[src/rtl/lifo_arb.sv]
// lifo_arb: round-robin arbiter/sequencer sharing one external LIFO between
// nR requesters. Each requester pushes or pops over a valid/ready handshake,
// at most one transaction is granted per cycle, and popped data returns on a
// registered response channel tagged with the requester index. A requester
// may hold exclusive access across a burst by asserting reqLock.
//
// Build option: define LIFO_ARB_STATS_EN to add the saturating statistics
// counters statPush, statPop and statStall (32 bits each).
module lifo_arb #(
    parameter int bW = 8,
    parameter int nR = 2
) (
    input  logic                  clk,
    input  logic                  rst,
    input  logic [nR-1:0]         reqValid,
    input  logic [nR-1:0]         reqOp,
    input  logic [nR-1:0]         reqLock,
    input  logic [nR*bW-1:0]      reqData,
    output logic [nR-1:0]         reqReady,
    output logic                  rspValid,
    output logic [bW-1:0]         rspData,
    output logic [$clog2(nR)-1:0] rspId,
    output logic                  lifoPush,
    output logic                  lifoPop,
    output logic [bW-1:0]         lifoPushData,
    input  logic                  lifoFull,
    input  logic                  lifoEmpty,
    input  logic [bW-1:0]         lifoPopData
`ifdef LIFO_ARB_STATS_EN
    ,
    output logic [31:0]           statPush,
    output logic [31:0]           statPop,
    output logic [31:0]           statStall
`endif
);

    localparam int IW = $clog2(nR);

    typedef enum logic {
        ST_IDLE   = 1'b0,
        ST_LOCKED = 1'b1
    } state_t;

    state_t          r_state;
    logic [IW-1:0]   r_owner;
    logic [IW-1:0]   r_rr_ptr;
    logic            r_rsp_valid;
    logic [bW-1:0]   r_rsp_data;
    logic [IW-1:0]   r_rsp_id;

    logic [nR-1:0]   w_elig;
    logic            w_grant;
    logic [IW-1:0]   w_gidx;
    logic            w_glock;
    int              w_target;

    // Per-requester eligibility: valid, the LIFO can take the operation, and
    // (while locked) the requester owns the lock.
    always_comb begin
        // NOTE: every always_comb output gets a default before any branch,
        // so no path leaves it unassigned and no latch is inferred.
        w_elig = '0;
        for (int i = 0; i < nR; i++) begin
            w_elig[i] = reqValid[i] && (reqOp[i] ? !lifoEmpty : !lifoFull);
            if (r_state == ST_LOCKED && r_owner != IW'(i)) begin
                w_elig[i] = 1'b0;
            end
        end
    end

    // Cyclic search for the first eligible requester at or after the pointer.
    always_comb begin
        w_grant  = 1'b0;
        w_gidx   = '0;
        w_target = 0;
        for (int k = 0; k < nR; k++) begin
            w_target = int'(r_rr_ptr) + k;
            if (w_target >= nR) begin
                w_target = w_target - nR;
            end
            for (int i = 0; i < nR; i++) begin
                if (!w_grant && i == w_target && w_elig[i]) begin
                    w_grant = 1'b1;
                    w_gidx  = IW'(i);
                end
            end
        end
    end

    // Drive the handshake and the LIFO port for the winner; all quiet in reset.
    always_comb begin
        reqReady     = '0;
        lifoPush     = 1'b0;
        lifoPop      = 1'b0;
        lifoPushData = '0;
        w_glock      = 1'b0;
        if (rst && w_grant) begin
            for (int i = 0; i < nR; i++) begin
                if (w_gidx == IW'(i)) begin
                    reqReady[i]  = 1'b1;
                    lifoPush     = !reqOp[i];
                    lifoPop      = reqOp[i];
                    lifoPushData = reqOp[i] ? '0 : reqData[i*bW +: bW];
                    w_glock      = reqLock[i];
                end
            end
        end
    end

    // Lock FSM, round-robin pointer and registered pop response.
    always_ff @(posedge clk) begin
        // NOTE: state registers use non-blocking assignments so every register
        // in this block sees the pre-edge values of the others.
        if (!rst) begin
            r_state     <= ST_IDLE;
            r_owner     <= '0;
            r_rr_ptr    <= '0;
            r_rsp_valid <= 1'b0;
            r_rsp_data  <= '0;
            r_rsp_id    <= '0;
        end else begin
            r_rsp_valid <= lifoPop;
            if (lifoPop) begin
                r_rsp_data <= lifoPopData;
                r_rsp_id   <= w_gidx;
            end
            if (w_grant) begin
                r_rr_ptr <= (w_gidx == IW'(nR - 1)) ? '0 : w_gidx + 1'b1;
                case (r_state)
                    ST_IDLE: begin
                        if (w_glock) begin
                            r_state <= ST_LOCKED;
                            r_owner <= w_gidx;
                        end
                    end
                    ST_LOCKED: begin
                        // Only the owner can win here, so its reqLock decides.
                        if (!w_glock) begin
                            r_state <= ST_IDLE;
                        end
                    end
                    default: r_state <= ST_IDLE;
                endcase
            end
        end
    end

    assign rspValid = r_rsp_valid;
    assign rspData  = r_rsp_data;
    assign rspId    = r_rsp_id;

`ifdef LIFO_ARB_STATS_EN
    logic [31:0] r_stat_push;
    logic [31:0] r_stat_pop;
    logic [31:0] r_stat_stall;

    // Saturating activity counters: granted pushes, granted pops, stalled cycles.
    always_ff @(posedge clk) begin
        if (!rst) begin
            r_stat_push  <= '0;
            r_stat_pop   <= '0;
            r_stat_stall <= '0;
        end else begin
            if (lifoPush && r_stat_push != 32'hFFFF_FFFF) begin
                r_stat_push <= r_stat_push + 32'd1;
            end
            if (lifoPop && r_stat_pop != 32'hFFFF_FFFF) begin
                r_stat_pop <= r_stat_pop + 32'd1;
            end
            if ((|reqValid) && !w_grant && r_stat_stall != 32'hFFFF_FFFF) begin
                r_stat_stall <= r_stat_stall + 32'd1;
            end
        end
    end

    assign statPush  = r_stat_push;
    assign statPop   = r_stat_pop;
    assign statStall = r_stat_stall;
`endif

endmodule

[config.mk]
export PLATFORM = ihp-sg13g2
export DESIGN_NAME = lifo_arb
export DESIGN_NICKNAME = d
export VERILOG_FILES = /design/src/rtl/lifo_arb.sv
export SDC_FILE = /design/constraint.sdc
export NUM_CORES = 1
export LEC_CHECK = 0
export BUFFER_PORTS_ARGS = -buffer_cell sg13g2_buf_2
export CORE_MARGIN = 25
export CORE_UTILIZATION = 45
export CTS_CLUSTER_DIAMETER = 40
export CTS_CLUSTER_SIZE = 5
export DETAILED_ROUTE_END_ITERATION = 10
export PLACE_DENSITY = 0.72
export SLEW_MARGIN = 5
export SYNTH_ARGS = -nofsm -noshare
export SYNTH_HDL_FRONTEND = slang
export SYNTH_SLANG_ARGS = --single-unit
[constraint.sdc]
create_clock -name clk -period 2.9 [get_ports clk]
set_input_delay 0.58 -clock clk [delete_from_list [all_inputs] [get_ports clk]]
set_output_delay 0.58 -clock clk [all_outputs]
set_load 0.01 [all_outputs]
==> out/results.ini, run 1 <==
[outcome]
outcome=completed

[synthesis]
ys.warnings.count=1
synth_ff_type=dfrbpq_1
synthCells=159
avgSynthCellArea_um2=13.48
synth_area_leader_cell=dfrbpq_1
ys_types=35
ys_seq_elements=13
syn-cell-area_mm2=0.002143
synthDominantCellAreaShare=0.2972
synthTopCellsByArea=dfrbpq_1, a221oi_1, nand2_1
ys_seq_area_frac=0.2972

[sta]
fin_tns_setup_ns=0
finalSetupViolCount=0
max_freq_mhz=413.8
fin_crit_sh=0.8334
drv_slew=0
tightest_slew_ns=0.4375
clock_skew_ns=0.003195
min_period_ns=2.417
rsz0062_at_grt=no
final-hold-violation-count=0
final.setup.worst_slack_ns=0.4832
drv_fanout=0
slew_headroom=0.8255

[finish]
layout.cells.non_filler=229
final_area_mm2=0.002716
final_common_cell=buf_2
fin_nets=264
most-common-layout-cells=buf_2, nand2_1, buf_1, dfrbpq_1, tiehi
layout-drive-gt1-share=0.3057
area_delta_synth_final_pct=26.76
utilization=0.6201
num_antenna_cells=0

[placement]
dpl.hpwl_mm=4.874
gp_routability_congestion=0.5777
portBuffers=55
place_inst=225
place_area_mm2=0.002684
pre_cts_slack_ns=0.5126

[worst_setup_path]
worst-path-max-fanout=8
crit_path_start_kind=input port
cp_top_family=simple AND/OR/NAND/NOR gates
path_buf_inv=2
arrival_ns=1.84
cp_common_cell=buf_2
crit_type=input port to primary output
crit_path_cell_trace=buf_2 -> mux2_1 -> nor3_2 -> nand4_1 -> o21ai_1 -> buf_2
critical_path.slowest_cell=nand4_1
required_ns=2.32
end_kind=primary output
cpPeakStageDelay_ns=0.43

[detailed_routing]
first_pass_iters=4
viasPerCell=5.983
drc=0
dr.first_iter.drc_count=76
dr_total_vias=1370
wirelength_mm=5.799
routedWlPerCell_um=25.32
ant_nets=0

[floorplanning]
ios=56
die_y_um=119.0
dieArea_mm2=0.01416
n_tap_cell=0
core_area_mm2=0.004380
start_util=0.4892
die_w_um=119.0
rows=17

[power_and_ir_drop]
p_switching_uw=90.28
p_clk_frac=0.145
p_int_uw=315.0
p_seq_frac=0.638
switching_share=0.2227
vdd_drop_max_mv=1.891
combPwrFrac=0.217
p_leak_uw=0.1125
power-per-cell-area_mw_per_mm2=149.3

[run]
maxCapViolations=0

[global_routing]
grt_pass1_vias=1397
antenna_found_initial=0
overflow=0
grt_pass1_wl_mm=9.079
grtUsageTotal=0.05653
grt_max_degree=9

[clock_network]
clockBufferDepth=2
cts.clk_slew.worst_paths_ns=0.08
cts_resized=0
cts_hold_buf=0
cts_tree=built
postCtsSetupBuffers=0
cts_sinks=13
root_buffer=buf_2
clkLatencyLatePin_ns=0.17
htree_levels=1
numCtsBuffers=3

[hold_path]
worstHoldPathType=register to register

## kinds of logic (layout without fill, tap and decap cells)
kind of cell    Yosys count  after routing  share of synthesized area
buf+inv                  28             86                     0.1050
simple gates             93             93                     0.4598
flops                    13             13                     0.2972
compound gates           22             22                     0.1168
other cells               1             13                   0.003387
mux                       2              2                    0.01778
## cells in the mapped netlist (2+ instances only)
cell type / count
nand2_1: 18
dfrbpq_1: 13
inv_1: 11
nand4_1: 11
nor2_1: 11
o21ai_1: 11
nor3_1: 10
a221oi_1: 9
nor4_1: 9
or4_1: 9
buf_1: 8
buf_2: 4
nand3b_1: 4
and4_1: 3
nor2b_1: 3
nor4_2: 3
and3_1: 2
buf_4: 2
nor3_2: 2
## metrics by stage
step | power (µW) | hold slack (ns)
after floorplan | 314.6 | 0.3059
after CTS | 407.9 | 0.3445
after global placement | 348.2 | 0.3163
after detailed placement | 351.5 | 0.3228
final | 405.4 | 0.3415
after global routing | 425.5 | 0.3876
## cell type report
class,instances,area (µm²)
tie cells,13,94.35
inverters,13,78.02
clock inverters,1,5.443
flip-flops and latches,13,636.9
repair buffers,69,600.6
clock buffers,3,27.22
fillers,257,1664
multi-input cells,117,1274
## power by group through the flow
| stage | clock, µW | combinational (µW) | sequential, µW |
|---|---|---|---|
| finish | 59.0 | 87.8 | 259 |
| global route | 69.3 | 97.4 | 259 |
| CTS | 61.7 | 87.7 | 259 |
| detailed placement | 0 | 87.5 | 264 |
| global placement | 0 | 84.5 | 264 |
| floorplan | 0 | 49.9 | 265 |
## worst paths after layout
kind	to	slack, ns	cells past startpoint	startpoint
min	rspId	0.34	2	rspId
max reg2reg	rspData[6]	1.51	6	r_state
max	lifoPushData[2]	0.48	6	reqOp[1]
min reg2reg	rspId	0.34	2	rspId
## routing by layer
| metal | up-vias | wire length [µm] | global-route usage |
|---|---|---|---|
| Metal5 | - | 0 | 0 |
| Metal4 | 0 | 199 | 0 |
| Metal3 | 44 | 2453 | 0.08537 |
| Metal2 | 599 | 3146 | 0.1482 |
| Metal1 | 727 | - | - |
## registers in the layout, indices dropped and copies added, names as in the netlist
signal    count
rspData       8
rspValid      1
r_state       1
rspId         1
r_rr_ptr      1
r_owner       1
## tightest hold or removal path, delay by kind of cell, from the launching register on
kind / cells / cell delay (ns)
DFF: 1 / 0.21
and+or+nand+nor: 2 / 0.11
(Power assumes the default switching activity.)
==> run 2, diff against run 1 <==
--- a/config.mk
+++ b/config.mk
@@ -11,7 +11,7 @@
 export CTS_CLUSTER_DIAMETER = 40
 export CTS_CLUSTER_SIZE = 5
 export DETAILED_ROUTE_END_ITERATION = 10
-export PLACE_DENSITY = 0.72
+export PLACE_DENSITY = 0.75
 export SLEW_MARGIN = 5
 export SYNTH_ARGS = -nofsm -noshare
 export SYNTH_HDL_FRONTEND = slang
==> constraint.sdc (replaced) <==
create_clock -name clk -period 2.2 [get_ports clk]
set_input_delay 0.44 -clock clk [delete_from_list [all_inputs] [get_ports clk]]
set_output_delay 0.44 -clock clk [all_outputs]
set_load 0.01 [all_outputs]
==> run 2 against run 1 <==
Wire length rose by 1.3%; global-route usage rose by 0.080 points; non-clock buffer count rose by 1; flip-flop and latch count did not move; die area did not move; sequential power rose by 32%; clock power rose by 37%; core utilization rose by 0.17 points; clock skew fell by 0.0026 ns; cell count rose by 0.44%.
==> out/results.ini, run 2 (synthesized netlist as in run 1, its figures left out) <==
[floorplanning]
core_area_mm2=0.004380  ; unchanged
die_w_um=119.0  ; unchanged
rows=17  ; unchanged
start_util=0.4892  ; unchanged
die_y_um=119.0  ; unchanged
n_tap_cell=0  ; unchanged
dieArea_mm2=0.01416  ; unchanged
ios=56  ; unchanged

[placement]
gp_routability_congestion=0.6001  ; was 0.5777
dpl.hpwl_mm=5.013  ; was 4.874 mm
portBuffers=55  ; unchanged

[worst_setup_path]
worst_r2r_startpoint=r_state  ; unchanged
crit_type=input port to primary output  ; unchanged
crit_path_start_kind=input port  ; unchanged
r2r_slack_ns=0.81  ; was 1.51 ns
timing.rr.end=rspData[7]  ; was rspData[6]
crit_path_cell_trace=buf_2 -> mux2_1 -> nor3_2 -> nand4_1 -> buf_1 -> o21ai_1 -> buf_2  ; was buf_2 -> mux2_1 -> nor3_2 -> nand4_1 -> o21ai_1 -> buf_2
end_kind=primary output  ; unchanged
cp_common_cell=buf_2  ; unchanged
cpPeakStageDelay_ns=0.19  ; was 0.43 ns
arrival_ns=1.40  ; was 1.84 ns
path_buf_inv=3  ; was 2
r2r.worst_path.cells=6  ; unchanged
required_ns=1.76  ; was 2.32 ns
critical_path.slowest_cell=mux2_1  ; was nand4_1
worst-path-max-fanout=8  ; unchanged
cp_top_family=buffers and inverters  ; was simple AND/OR/NAND/NOR gates

[clock_network]
cts_tree=built  ; unchanged
clockBufferDepth=2  ; unchanged
root_buffer=buf_2  ; unchanged
cts_hold_buf=0  ; unchanged
cts_sinks=13  ; unchanged
cts.clk_slew.worst_paths_ns=0.08  ; about the same
cts_resized=0  ; unchanged
htree_levels=1  ; unchanged
clkLatencyLatePin_ns=0.18  ; was 0.17 ns
numCtsBuffers=3  ; unchanged
postCtsSetupBuffers=0  ; unchanged

[detailed_routing]
dr.first_iter.drc_count=119  ; was 76
first_pass_iters=4  ; unchanged
wirelength_mm=5.874  ; was 5.799 mm
dr_total_vias=1416  ; was 1370
viasPerCell=6.157  ; was 5.983
routedWlPerCell_um=25.54  ; was 25.32 µm
drc=0  ; unchanged
ant_nets=0  ; unchanged

[sta]
max_freq_mhz=542.3
clock_skew_ns=0.0006050  ; was 0.003195 ns
finalSetupViolCount=0  ; unchanged
tightest_slew_ns=0.3699  ; was 0.4375 ns
final-hold-violation-count=0  ; unchanged
drv_fanout=0  ; unchanged
fin_tns_setup_ns=0  ; unchanged
drv_slew=0  ; unchanged
min_period_ns=1.844
rsz0062_at_grt=no  ; unchanged
slew_headroom=0.8525  ; was 0.8255
fin_crit_sh=0.8382

[finish]
area_delta_synth_final_pct=27.10  ; was 26.76%
final_common_cell=buf_2  ; unchanged
fin_nets=265  ; was 264
multi_input_area_mm2=0.001274  ; unchanged
layout-drive-gt1-share=0.3043  ; was 0.3057
regArea_um2=636.9  ; unchanged
num-fill-cells=243  ; was 257
largest_register_ffs=8  ; unchanged
num_antenna_cells=0  ; unchanged
utilization=0.6218  ; was 0.6201
most-common-layout-cells=buf_2, nand2_1, buf_1, dfrbpq_1, tiehi  ; unchanged

[global_routing]
antenna_found_initial=0  ; unchanged
globalRoute.busiestLayer=Metal2  ; unchanged
grtUsagemetal3=0.09553  ; was 0.08537
grtUsageTotal=0.05733  ; was 0.05653
grt_pass1_wl_mm=9.122  ; was 9.079 mm
use_metal4=0.001662  ; was 0
overflow=0  ; unchanged
metal2_usage=0.1369  ; was 0.1482
grt_max_degree=9  ; unchanged
grt_pass1_vias=1441  ; was 1397

[hold_path]
whs_path_depth=2  ; unchanged
worstHoldPathType=register to register  ; unchanged
worstHoldStart=rspId  ; unchanged
hold_path_end=rspId  ; unchanged

[power_and_ir_drop]
vdd_drop_max_mv=2.096  ; was 1.891 mV
p_leak_uw=0.1158  ; was 0.1125 µW
power-per-cell-area_mw_per_mm2=197.6  ; was 149.3 mW/mm²

[run]
maxCapViolations=0  ; unchanged

[outcome]
outcome=completed  ; unchanged

run 2: cell count changes in the layout (fill, tap and decap cells not counted), sizes merged:
cell	delta
buf	+1
run 2: final cells by class:
cell class                      count  share of cell area
Sequential cell                    13              0.2338
Multi-Input combinational cell    117              0.4677
Clock inverter                      1            0.001999
Inverter                           13             0.02865
Timing Repair Buffer               70              0.2232
Clock buffer                        3            0.009993
Tie cell                           13             0.03464
run 2: through the flow:
stage	cells	area [µm²]	setup WS, ns	hold WS (ns)	power, µW
after floorplan	171	2230	0.6410	0.3059	414.6
after global routing	230	2723	0.2754	0.3769	562.2
after CTS	230	2723	0.3727	0.3407	539.6
final	230	2723	0.3560	0.3391	538.3
after detailed placement	226	2691	0.3803	0.3186	463.9
after global placement	226	2691	0.3952	0.3141	458.9
run 2: worst min-delay path: stages, from the launching register on:
cell      delay, ns
dfrbpq_1       0.21
nor2_1         0.06
nor4_1         0.04
run 2: worst max-delay path by stage:
stage	cells after the start	end	start	slack, ns
2_1_floorplan	6	lifoPushData[0]	reqOp[1]	0.64
3_3_place_gp	7	lifoPushData[5]	reqOp[1]	0.40
3_5_place_dp	7	lifoPushData[7]	reqOp[1]	0.38
4_1_cts	7	lifoPushData[7]	reqOp[1]	0.37
5_1_grt	7	lifoPushData[0]	reqOp[1]	0.28
6_report	7	lifoPushData[7]	reqOp[1]	0.36
run 2: per-layer routing:
metal	wire length (µm)	up-vias	part of all wire
Metal4	235	0	0.040
Metal3	2756	52	0.47
Metal5	0	-	0
Metal1	-	726	-
Metal2	2882	638	0.49
run 2: where the power goes:
part	total [µW]	internal, µW	switching [µW]
Combinational	116	52.0	64.1
Clock	81.0	28.9	52.0
Sequential	341	334	6.92
Total	538	415	123
==> run 3, diff against run 2 <==
==> constraint.sdc (replaced) <==
create_clock -name clk -period 1.65 [get_ports clk]
set_input_delay 0.33 -clock clk [delete_from_list [all_inputs] [get_ports clk]]
set_output_delay 0.33 -clock clk [all_outputs]
set_load 0.01 [all_outputs]
==> run 3 against run 2 <==
Global-route usage barely moved; critical endpoint is now lifoPushData[3]; non-clock buffer count rose by 4; final area rose by 1.5%; first-iteration DRC count fell by 6.7%; largest cell class unchanged; highest routed layer unchanged.
==> out/results.ini, run 3 (synthesized netlist as in run 1, its figures left out) <==
[finish]
layout-drive-gt1-share=0.3248  ; was 0.3043
final_common_cell=buf_2  ; unchanged
num-fill-cells=227  ; was 243
most-common-layout-cells=buf_2, nand2_1, buf_1, tiehi, inv_1  ; was buf_2, nand2_1, buf_1, dfrbpq_1, tiehi
regArea_um2=640.5  ; was 636.9 µm²
largest_register_ffs=8  ; unchanged
num_antenna_cells=0  ; unchanged
fin_nets=269  ; was 265
multi_input_area_mm2=0.001276  ; was 0.001274 mm²
area_delta_synth_final_pct=28.96  ; was 27.10%

[global_routing]
grt_max_degree=9  ; unchanged
grtUsageTotal=0.05747  ; was 0.05733
grt_pass1_wl_mm=9.180  ; was 9.122 mm
overflow=0  ; unchanged
antenna_found_initial=0  ; unchanged
grt_pass1_vias=1407  ; was 1441

[worst_setup_path]
path_buf_inv=3  ; unchanged
critical_path.slowest_cell=nor4_2  ; was mux2_1
crit_type=input port to primary output  ; unchanged
cp_top_family=simple AND/OR/NAND/NOR gates  ; was buffers and inverters
startpoint=reqValid[0]  ; was reqOp[1]
crit_path_cell_trace=buf_2 -> inv_1 -> nor4_2 -> nand4_1 -> o21ai_1 -> buf_2  ; was buf_2 -> mux2_1 -> nor3_2 -> nand4_1 -> buf_1 -> o21ai_1 -> buf_2
end_kind=primary output  ; unchanged
cp_common_cell=buf_2  ; unchanged
arrival_ns=1.23  ; was 1.40 ns
worst_r2r_startpoint=r_owner  ; was r_state
r2r_slack_ns=0.47  ; was 0.81 ns
r2r.worst_path.cells=5  ; was 6
timing.rr.end=rspData[3]  ; was rspData[7]
required_ns=1.32  ; was 1.76 ns
crit_path_start_kind=input port  ; unchanged
worst-path-max-fanout=8  ; unchanged
cpPeakStageDelay_ns=0.35  ; was 0.19 ns

[clock_network]
root_buffer=buf_2  ; unchanged
cts_tree=built  ; unchanged
clkLatencyLatePin_ns=0.18  ; about the same
numCtsBuffers=3  ; unchanged
clockBufferDepth=2  ; unchanged
cts_hold_buf=0  ; unchanged
cts_sinks=13  ; unchanged
cts.clk_slew.worst_paths_ns=0.07  ; was 0.08 ns
htree_levels=1  ; unchanged

[sta]
clock_skew_ns=0.009684  ; was 0.0006050 ns
tightest_slew_ns=0.4047  ; was 0.3699 ns
drv_slew=0  ; unchanged
holdWs_ns=0.3403  ; was 0.3391 ns
fin_crit_sh=0.9429
rsz0062_at_grt=no  ; unchanged
drv_fanout=0  ; unchanged
final-hold-violation-count=0  ; unchanged
max_freq_mhz=642.8
slew_headroom=0.8386  ; was 0.8525
min_period_ns=1.556
finalSetupViolCount=0  ; unchanged
fin_tns_setup_ns=0  ; unchanged

[power_and_ir_drop]
p_leak_uw=0.1163  ; was 0.1158 µW
power-per-cell-area_mw_per_mm2=259.3  ; was 197.6 mW/mm²
vdd_drop_max_mv=4.816  ; was 2.096 mV

[placement]
portBuffers=55  ; unchanged
gp_routability_congestion=0.5871  ; was 0.6001
dpl.hpwl_mm=5.038  ; was 5.013 mm

[detailed_routing]
ant_nets=0  ; unchanged
wirelength_mm=6.026  ; was 5.874 mm
viasPerCell=6.188  ; was 6.157
first_pass_iters=4  ; unchanged
drc=0  ; unchanged
routedWlPerCell_um=25.75  ; was 25.54 µm
dr.first_iter.drc_count=111  ; was 119
dr_total_vias=1448  ; was 1416

[hold_path]
hold_path_end=r_owner  ; was rspId
whs_path_depth=2  ; unchanged
worstHoldStart=r_owner  ; was rspId
worstHoldPathType=register to register  ; unchanged

[run]
maxCapViolations=0  ; unchanged

[floorplanning]
start_util=0.4892  ; unchanged
rows=17  ; unchanged
die_y_um=119.0  ; unchanged
dieArea_mm2=0.01416  ; unchanged
core_area_mm2=0.004380  ; unchanged
n_tap_cell=0  ; unchanged
die_w_um=119.0  ; unchanged
ios=56  ; unchanged

[outcome]
outcome=completed  ; unchanged

run 3: cell types whose count changed in the layout (fill, tap and decap cells not counted), sizes merged:
cell and change:
buf +4
run 3: worst register-to-register path, stage delays in order (launching register included):
cell and delay, ns:
dfrbpq_2 0.22, nand2b_1 0.10, and4_1 0.27, buf_1 0.19, nor4_1 0.08, or4_1 0.22
run 3: through the flow:
step | total power [µW] | cell area (µm²) | utilization | cells | setup slack (ns)
5_1_grt | 749.8 | 2763 | 0.6309 | 234 | 0.005022
3_3_place_gp | 613.4 | 2709 | 0.6185 | 228 | 0.1086
6_report | 716.4 | 2763 | 0.6309 | 234 | 0.09428
3_5_place_dp | 619.8 | 2709 | 0.6185 | 228 | 0.06885
2_1_floorplan | 552.8 | 2230 | - | 171 | 0.3110
4_1_cts | 718.7 | 2743 | 0.6263 | 232 | 0.03749
run 3: timing repair:
action | in CTS | in global routing
gates cloned | 0 | 0
resized for setup | 1 | 3
pin swaps | 0 | 1
endpoints found under the setup margin | 7 | 8
setup buffers | 0 | 2
run 3: layer usage:
metal	up-vias	wire length, µm	global-route usage
Metal1	736	-	-
Metal3	52	2686	0.09019
Metal2	660	3101	0.1462
Metal5	-	0	0
Metal4	0	238	0
run 3: worst max path at each step:
stage / endpoint / slack (ns) / depth (start not counted)
3_5_place_dp: lifoPushData[2] / 0.07 / 7
2_1_floorplan: lifoPushData[0] / 0.31 / 6
4_1_cts: lifoPushData[2] / 0.04 / 6
3_3_place_gp: lifoPushData[5] / 0.11 / 7
5_1_grt: lifoPushData[7] / 0.005 / 6
6_report: lifoPushData[3] / 0.09 / 6
run 3: area by class of cell:
| cell class | instances | share of cell area |
|---|---|---|
| clock buffers | 3 | 0.009849 |
| multi-input cells | 117 | 0.4616 |
| tie cells | 13 | 0.03414 |
| clock inverters | 1 | 0.001970 |
| inverters | 13 | 0.02823 |
| repair buffers | 74 | 0.2324 |
| flip-flops and latches | 13 | 0.2318 |
run 3: power breakdown:
part	switching [µW]	total [µW]	internal (µW)
logic	87.0	158	70.9
clock network	63.7	102	38.4
registers	8.78	456	448
total	160	716	557
